==> config.mk <==
export PLATFORM = ihp-sg13g2
export DESIGN_NAME = branch_ctrl_unit_flat
export DESIGN_NICKNAME = d
export VERILOG_FILES = /design/src/rtl/branch_ctrl_if.sv /design/src/rtl/branch_ctrl_unit.sv /design/src/flat_wrapper.sv
export SDC_FILE = /design/constraint.sdc
export NUM_CORES = 1
export LEC_CHECK = 0
export BUFFER_PORTS_ARGS = -buffer_cell sg13g2_buf_4
export CAP_MARGIN = 25
export CORE_UTILIZATION = 50
export DETAILED_ROUTE_END_ITERATION = 6
export PLACE_DENSITY = 0.75
export SLEW_MARGIN = 20
export SYNTH_ARGS = -nofsm -noshare
export SYNTH_HDL_FRONTEND = slang
export SYNTH_SLANG_ARGS = --single-unit
==> constraint.sdc <==
create_clock -name clk -period 1.27 [get_ports clk]
set_input_delay 0.0635 -clock clk [delete_from_list [all_inputs] [get_ports clk]]
set_output_delay 0.0635 -clock clk [all_outputs]
set_load 0.01 [all_outputs]
==> src/rtl/branch_ctrl_if.sv <==
// ----------------------------------------------------------------------------
// branch_ctrl_if
//   Bundles the EX/MEM branch-resolution signals between the pipeline and the
//   branch control unit.
//
//   Pipeline -> unit : ex_valid, ex_opcode, ex_cond, ex_target, ex_loop_count,
//                      ex_ret_addr, flags {V,C,N,Z}
//   Unit -> pipeline : redirect, redirect_target, flush, ras_count,
//                      ras_overflow, ras_underflow
//
//   Modport master is the pipeline side and drives the instruction fields.
//   Modport slave is the branch control unit side.
// ----------------------------------------------------------------------------
interface branch_ctrl_if #(
    parameter int DW        = 8,
    parameter int RAS_DEPTH = 4
);
    localparam int CW = $clog2(RAS_DEPTH) + 1;

    logic          ex_valid;
    logic [3:0]    ex_opcode;
    logic [1:0]    ex_cond;
    logic [DW-1:0] ex_target;
    logic [DW-1:0] ex_loop_count;
    logic [DW-1:0] ex_ret_addr;
    logic [3:0]    flags;

    logic          redirect;
    logic [DW-1:0] redirect_target;
    logic          flush;
    logic [CW-1:0] ras_count;
    logic          ras_overflow;
    logic          ras_underflow;

    modport master (
        output ex_valid, ex_opcode, ex_cond, ex_target, ex_loop_count,
               ex_ret_addr, flags,
        input  redirect, redirect_target, flush, ras_count,
               ras_overflow, ras_underflow
    );

    modport slave (
        input  ex_valid, ex_opcode, ex_cond, ex_target, ex_loop_count,
               ex_ret_addr, flags,
        output redirect, redirect_target, flush, ras_count,
               ras_overflow, ras_underflow
    );
endinterface

==> src/rtl/branch_ctrl_unit.sv <==
// ----------------------------------------------------------------------------
// branch_ctrl_unit
//   Registered branch resolution at the EX/MEM boundary. Decodes the branch
//   instruction against the flags, the LOOP count and the target, then issues
//   a one-cycle redirect pulse and a FLUSH_CYCLES-long pipeline flush. A small
//   circular return-address stack serves CALL (push) and RET (pop).
//
//   Ports:
//     clk    rising-edge clock
//     rst_n  asynchronous active-low reset
//     bus    branch_ctrl_if.slave: instruction fields and flags in;
//            redirect, redirect_target, flush, ras_count and the sticky
//            ras_overflow / ras_underflow bits out (all registered)
// ----------------------------------------------------------------------------
module branch_ctrl_unit #(
    parameter int DW           = 8,
    parameter int RAS_DEPTH    = 4,
    parameter int FLUSH_CYCLES = 2
) (
    input  logic           clk,
    input  logic           rst_n,
    branch_ctrl_if.slave   bus
);
    localparam int PW  = $clog2(RAS_DEPTH);
    localparam int CW  = PW + 1;
    localparam int FCW = (FLUSH_CYCLES > 1) ? $clog2(FLUSH_CYCLES) : 1;

    localparam logic [CW-1:0]  RAS_FULL   = CW'(RAS_DEPTH);
    localparam logic [FCW-1:0] FLUSH_LOAD = FCW'(FLUSH_CYCLES - 1);

    typedef enum logic {
        IDLE,
        FLUSHING
    } state_t;

    state_t         state;
    logic [FCW-1:0] flush_cnt;
    logic [DW-1:0]  ras_mem [RAS_DEPTH];
    logic [PW-1:0]  wr_ptr;
    logic [CW-1:0]  ras_cnt;

    logic           redirect_q;
    logic [DW-1:0]  redirect_target_q;
    logic           flush_q;
    logic           overflow_q;
    logic           underflow_q;

    logic           taken;
    logic [DW-1:0]  next_target;
    logic           do_push;
    logic           do_pop;

    // Decode is only honoured in IDLE; anything arriving during a flush is
    // wrong-path and must not touch the RAS or the redirect path.
    always_comb begin
        taken       = 1'b0;
        next_target = '0;
        do_push     = 1'b0;
        do_pop      = 1'b0;
        if (bus.ex_valid && state == IDLE) begin
            case (bus.ex_opcode)
                4'h9: begin
                    // flags is {V,C,N,Z}, so cond 00..11 selects Z,N,C,V directly
                    taken       = bus.flags[bus.ex_cond];
                    next_target = bus.ex_target;
                end
                4'hA: begin
                    taken       = (bus.ex_loop_count != '0);
                    next_target = bus.ex_target;
                end
                4'hB: begin
                    case (bus.ex_cond)
                        2'b00: begin
                            taken       = 1'b1;
                            next_target = bus.ex_target;
                        end
                        2'b01: begin
                            taken       = 1'b1;
                            next_target = bus.ex_target;
                            do_push     = 1'b1;
                        end
                        2'b10: begin
                            taken  = 1'b1;
                            do_pop = 1'b1;
                            if (ras_cnt != '0) begin
                                next_target = ras_mem[wr_ptr - PW'(1)];
                            end
                        end
                        default: begin
                            taken = 1'b0;
                        end
                    endcase
                end
                default: begin
                    taken = 1'b0;
                end
            endcase
        end
    end

    // Flush FSM, redirect registers and return-address stack. The RAS is a
    // circular buffer: a push onto a full stack overwrites the oldest entry
    // simply by letting wr_ptr wrap, while the count saturates.
    always_ff @(posedge clk or negedge rst_n) begin
        if (!rst_n) begin
            state             <= IDLE;
            flush_cnt         <= '0;
            wr_ptr            <= '0;
            ras_cnt           <= '0;
            redirect_q        <= 1'b0;
            redirect_target_q <= '0;
            flush_q           <= 1'b0;
            overflow_q        <= 1'b0;
            underflow_q       <= 1'b0;
            for (int i = 0; i < RAS_DEPTH; i++) begin
                ras_mem[i] <= '0;
            end
        end else begin
            redirect_q        <= 1'b0;
            redirect_target_q <= '0;

            case (state)
                IDLE: begin
                    if (taken) begin
                        redirect_q        <= 1'b1;
                        redirect_target_q <= next_target;
                        flush_q           <= 1'b1;
                        flush_cnt         <= FLUSH_LOAD;
                        state             <= FLUSHING;
                    end
                end
                FLUSHING: begin
                    if (flush_cnt == '0) begin
                        flush_q <= 1'b0;
                        state   <= IDLE;
                    end else begin
                        flush_cnt <= flush_cnt - FCW'(1);
                    end
                end
                default: begin
                    state <= IDLE;
                end
            endcase

            if (do_push) begin
                ras_mem[wr_ptr] <= bus.ex_ret_addr;
                wr_ptr          <= wr_ptr + PW'(1);
                if (ras_cnt == RAS_FULL) begin
                    overflow_q <= 1'b1;
                end else begin
                    ras_cnt <= ras_cnt + CW'(1);
                end
            end else if (do_pop) begin
                if (ras_cnt != '0) begin
                    wr_ptr  <= wr_ptr - PW'(1);
                    ras_cnt <= ras_cnt - CW'(1);
                end else begin
                    underflow_q <= 1'b1;
                end
            end
        end
    end

    assign bus.redirect        = redirect_q;
    assign bus.redirect_target = redirect_target_q;
    assign bus.flush           = flush_q;
    assign bus.ras_count       = ras_cnt;
    assign bus.ras_overflow    = overflow_q;
    assign bus.ras_underflow   = underflow_q;
endmodule

==> src/flat_wrapper.sv <==
// flat-port wrapper written by rule: the top's interface ports become plain ports
module branch_ctrl_unit_flat 
#(
    parameter int DW           = 8,
    parameter int RAS_DEPTH    = 4,
    parameter int FLUSH_CYCLES = 2
)
  (clk, rst_n, bus_ex_valid, bus_ex_opcode, bus_ex_cond, bus_ex_target, bus_ex_loop_count, bus_ex_ret_addr, bus_flags, bus_redirect, bus_redirect_target, bus_flush, bus_ras_count, bus_ras_overflow, bus_ras_underflow);
  branch_ctrl_if #(.DW(DW), .RAS_DEPTH(RAS_DEPTH)) bus_i ();
  input  logic clk;
  input  logic rst_n;
  input wire logic [$bits(bus_i.ex_valid)-1:0] bus_ex_valid;
  input wire logic [$bits(bus_i.ex_opcode)-1:0] bus_ex_opcode;
  input wire logic [$bits(bus_i.ex_cond)-1:0] bus_ex_cond;
  input wire logic [$bits(bus_i.ex_target)-1:0] bus_ex_target;
  input wire logic [$bits(bus_i.ex_loop_count)-1:0] bus_ex_loop_count;
  input wire logic [$bits(bus_i.ex_ret_addr)-1:0] bus_ex_ret_addr;
  input wire logic [$bits(bus_i.flags)-1:0] bus_flags;
  output wire logic [$bits(bus_i.redirect)-1:0] bus_redirect;
  output wire logic [$bits(bus_i.redirect_target)-1:0] bus_redirect_target;
  output wire logic [$bits(bus_i.flush)-1:0] bus_flush;
  output wire logic [$bits(bus_i.ras_count)-1:0] bus_ras_count;
  output wire logic [$bits(bus_i.ras_overflow)-1:0] bus_ras_overflow;
  output wire logic [$bits(bus_i.ras_underflow)-1:0] bus_ras_underflow;
  assign bus_i.ex_valid = bus_ex_valid;
  assign bus_i.ex_opcode = bus_ex_opcode;
  assign bus_i.ex_cond = bus_ex_cond;
  assign bus_i.ex_target = bus_ex_target;
  assign bus_i.ex_loop_count = bus_ex_loop_count;
  assign bus_i.ex_ret_addr = bus_ex_ret_addr;
  assign bus_i.flags = bus_flags;
  assign bus_redirect = bus_i.redirect;
  assign bus_redirect_target = bus_i.redirect_target;
  assign bus_flush = bus_i.flush;
  assign bus_ras_count = bus_i.ras_count;
  assign bus_ras_overflow = bus_i.ras_overflow;
  assign bus_ras_underflow = bus_i.ras_underflow;
  branch_ctrl_unit #(.DW(DW), .RAS_DEPTH(RAS_DEPTH), .FLUSH_CYCLES(FLUSH_CYCLES)) u_core (.clk(clk), .rst_n(rst_n), .bus(bus_i));
endmodule
=== Word-level counts from Yosys, hierarchy flattened ===
Index checks and enable logic that the tools add are counted.

* Add/sub/neg operators: 5
* $mul: 0
* Divide/modulo/power cells: 0
* Order comparisons: 4
* Equality and inequality tests: 9
* Shift-type cells: 0
* Muxes and demuxes: 39
* Bitwise operators: 5
* Reduce and logical (&&, ||, !) cells: 15

{| class="wikitable"
|+ Operators by type and width
! cell !! number
|-
| $mux 8 || 7
|-
| $bwmux 32 || 1
|-
| $pmux 8 s2 || 2
|-
| $bmux 8 s2 || 1
|-
| $demux 8 s2 || 1
|-
| $mux 1 || 15
|-
| $eq 4x4->1 const B || 3
|-
| $mux 3 || 4
|-
| $reduce_bool 8->1 || 1
|-
| $ge 3x3->1 const B || 2
|-
| $mux 2 || 3
|-
| $not 2->3 || 2
|-
| $pmux 1 s2 || 3
|-
| $reduce_and 2->1 || 3
|-
| $reduce_and 3->1 || 2
|-
| $ne 2x2->1 const B || 2
|-
| $reduce_bool 2->1 || 2
|-
| $reduce_or 2->1 || 2
|-
| $add 3x1->3 const B || 1
|-
| $eq 3x3->1 const B || 1
|-
| $lt 2x3->1 const B || 1
|-
| $lt 3x1->1 const B || 1
|-
| $not 1->1 || 3
|-
| $pmux 1 s3 || 1
|-
| 12 further kinds || 13
|}

* Register bits: 51
* Latch bits: 0
* RAM bits: 0
* Memory bits (read-only): 0
* Input bits: 37
* Output and inout port bits: 15
* Word-level logic and storage cells: 90
* Memories: 0

=== Depth between registers and ports, before layout ===
* Depth after elaboration: 11
* Gate-level depth with buffers: 6
* Depth with buffers taken out: 4

=== Least setup slack after synthesis ===
No wires, ideal clock.

* Path kind: reg-to-reg
* Start point: register u_core.state
* End point: register u_core.ras_mem[24] (netlist bit)
* Setup time: 0.122 ns
* Data arrival time: 1.005 ns
* Required time: 1.148 ns
* Setup slack: 0.143 ns
* Cell stages (with the launch flop): 6
* Buffers on the path: 1
* Period minus slack after synthesis: 1.127 ns
* Path through: dfrbpq_1 nand2b_1 buf_4 or4_1 nor3_2 mux2_1

* Longest elaborated chain between the ends: 3

{| class="wikitable"
|+ RTL lines
! what !! RTL line !! text
|-
| from (decl) || branch_ctrl_unit.sv:36 || <nowiki>state_t state;</nowiki>
|-
| from (signal assigned) || branch_ctrl_unit.sv:106 || <nowiki>state <= IDLE;</nowiki>
|-
| from (signal assigned) || branch_ctrl_unit.sv:129 || <nowiki>state <= FLUSHING;</nowiki>
|-
| from (signal assigned) || branch_ctrl_unit.sv:135 || <nowiki>state <= IDLE;</nowiki>
|-
| $not 1->1 || branch_ctrl_unit.sv:60 || <nowiki>if (bus.ex_valid && state == IDLE) begin</nowiki>
|-
| $logic_and 1x1->1 || branch_ctrl_unit.sv:60 ||
|-
| $mux 1 || branch_ctrl_unit.sv:60 ||
|-
| to (signal, indexed assignment) || branch_ctrl_unit.sv:146 || <nowiki>ras_mem[wr_ptr] <= bus.ex_ret_addr;</nowiki>
|-
| to (decl) || branch_ctrl_unit.sv:38 || <nowiki>logic [DW-1:0] ras_mem [RAS_DEPTH];</nowiki>
|}

No other way between the ends.
A chain may end at the register's enable or synchronous reset.

=== Worst setup path in the final report ===
* Start point: register u_core.state
* End point: register u_core.ras_mem[18] (netlist bit)

The elaborated chain is that of the path after synthesis.

==> flow_summary.toml <==
[global_route]
grt-ovfl-total = 0
groute.usage.overall_pct = 6.36
grt_pass1_vias = 1826
grt_first_pass_wirelength_um = 11500
antenna_found_initial = 0
grt_max_degree = 9

[synthesis]
synthTopCellsByCount = "51 x dfrbpq_1, 32 x mux2_1, 14 x nor3_1"
syn-num-nets = 225
synth_flop_cell = "dfrbpq_1"
synth_top_cell_by_area = "dfrbpq_1"
ys_seq_elements = 51
synth_seq_area_share_pct = 56.6
synth_top_cell_area_share_pct = 56.6
ys_warn_count = 1
syn_inst = 188
yosysMostFrequentCell = "dfrbpq_1"
netlist_area_sq_um = 4410
synthTopCellsByArea = "dfrbpq_1 57%, mux2_1 13%, mux4_1 7.8%"
syn_area_per_cell_sq_um = 23.5
yosysUniqueCellTypes = 29

[placed_design]
portBuffers = 51
dp_hpwl_um = 5760
gp_congestion = 0.455

[route]
wl_metal2_um = 3760
wirelength_um = 7350
metal3WireLength_um = 3500
metal4_wirelength_um = 88
wl_per_cell_um = 27.0
vias = 1677
ant_nets = 0
routed_via_density = 6.17
drcViolationCount = 0
drt_iter0_drc = 57
first_pass_iters = 4

[power]
powerDensity_nw_per_um2 = 624
ir_drop_uv = 5520
power.leakage_nw = 230

[sta]
rsz0062_at_grt = "false"
worstMarginPinSlew_ns = 0.368
fin_tns_setup_ns = 0
drv_fanout = 0
slew_violations = 0
fin_crit_sh_pct = 89.5
setup_viol = 0
fmax_mhz = 880
hold_viol = 0
fin_crit_ns = 1.14
fin_skew_ns = 0.00529
holdWs_ns = 0.0282
slew_headroom_pct = 85.3

[clocking]
clkSlewWorstSetupHoldPaths_ns = 0.05
clock_sinks = 51
post-cts-setup-buffer-count = 0
clock_path_buffers = 2
clock_latency_ns = 0.23
htreeDepth = 3
cts_root_buf = "buf_4"
cts_tree = "done"
cts_buffers = 9

[min_path]
hp-class = "in -> reg"

[floorplan]
coreArea_sq_um = 8490
dieWidth_um = 129
dieArea_sq_um = 16600
die_h_um = 129
num_rows = 24
initial_core_util_pct = 51.9
taps = 0
num_io_pins = 52

[setup_path]
required_ns = 1.39
path_cells = "nand2b_2 -> nor4_2 -> nand3b_1 -> buf_1 -> mux2_1"
critPathLaunchType = "register"
cpPeakStageDelay_ns = 0.19
arrival_ns = 1.25
critPathSlowestCell = "dfrbpq_1"
worstSetupEndpointType = "register"
path_class = "reg -> reg"
crit_fanout = 5

[finish]
seqCellArea_sq_um = 2500
area_growth_pct = 23.7
fin_nets = 306
antenna_cells = 0
multi_input_area_sq_um = 1770
filler_cell_count = 399
final_core_util_pct = 64.3
drive_gt1_share_pct = 26.1

[outcome]
outcome = "complete, no violations"

[job]
max-cap-violations = 0
final cells by class:
class / count / area share (%)
sequential: 51 / 45.8
inverter: 3 / 0.299
multi-input combinational: 121 / 32.4
timing repair buffer: 83 / 18.6
clock inverter: 5 / 0.499
clock buffer: 9 / 2.39
per-layer routing:
layer   track usage [%]  share of wire, %
Metal5                0                 0
Metal4           0.0287               1.2
Metal3             10.2                48
Metal2             15.9                51
critical path: cells and delay by family, from the launching register on:
| kind | cells | cell delay, ns |
|---|---|---|
| simple gates | 3 | 0.50 |
| mux | 1 | 0.16 |
| flops | 1 | 0.19 |
| buf+inv | 1 | 0.17 |
stage by stage:
stage	power (W)	worst slack (ns)	instances	cell area, sq um
after floorplan	0.00265	0.143	188	4410
after global placement	0.00282	0.102	255	5240
after detailed placement	0.00282	0.0689	255	5240
after CTS	0.00342	0.0378	269	5400
after global routing	0.00352	0.0389	272	5460
final	0.00341	0.134	272	5460
power breakdown:
part	total (W)	internal (W)	switching [W]
Sequential	0.00234	0.00230	0.0000383
Clock	0.000611	0.000273	0.000338
Combinational	0.000458	0.000292	0.000166
Total	0.00341	0.00286	0.000542
path summary, 6_finish.rpt:
kind / slack (ns) / from / to / cells past startpoint
worst max-delay path: 0.13 / u_core.state / u_core.ras_mem[18] / 5
min in group asynchronous: 0.17 / rst_n / u_core.ras_mem[8] / 2
worst min-delay path: 0.03 / bus_ex_target[5] / u_core.bus.redirect_target[5] / 3
worst min register to register: 0.29 / u_core.bus.ras_overflow / u_core.bus.ras_overflow / 2
max in group asynchronous: 0.85 / rst_n / u_core.bus.redirect_target[7] / 3
worst max register to register: 0.13 / u_core.state / u_core.ras_mem[18] / 5
sequential cells by signal, indices dropped and copies added, names as in the netlist:
name / flops
u_core.flush_cnt: 1
u_core.bus.redirect: 1
u_core.bus.redirect_target: 8
u_core.ras_mem: 32
u_core.bus.ras_count: 3
u_core.bus.flush: 1
u_core.wr_ptr: 2
u_core.bus.ras_overflow: 1
u_core.state: 1
u_core.bus.ras_underflow: 1
logic make-up after synthesis:
group,after synthesis,synth area share [%]
compound gates,23,5.55
xor+xnor,3,0.987
buf+inv,16,3.37
flops,51,56.6
mux,41,20.9
simple gates,54,12.5
repair_timing:
| action | 4_1_cts | 5_1_grt |
|---|---|---|
| endpoints found under the hold margin | 0 | 3 |
| resized for setup | 0 | 2 |
| setup endpoints to repair | 0 | 13 |
| hold buffers | 0 | 3 |
placed cells by master, fill, tap and decap left out:
cell           instances
dlygate4sd3_1          3
or4_1                  1
nand3_1                1
o21ai_1                9
nand2b_2               1
a21o_1                 3
a221oi_1               2
nand2b_1               6
dfrbpq_1              51
nor3_1                14
nand2_1                5
nand4_1                1
nor4_2                 2
nor4_1                 4
buf_2                  5
mux2_1                32
buf_1                 23
nor2b_1                3
a22oi_1                8
nor2_1                 4
mux4_1                 9
and2_1                 3
inv_1                  8
a21oi_1                1
and4_1                 1
or2_1                  1
buf_4                 61
xnor2_1                3
nor3_2                 2
and3_1                 1
nand3b_1               4
No activity file was read; power rests on OpenSTA's default activity.
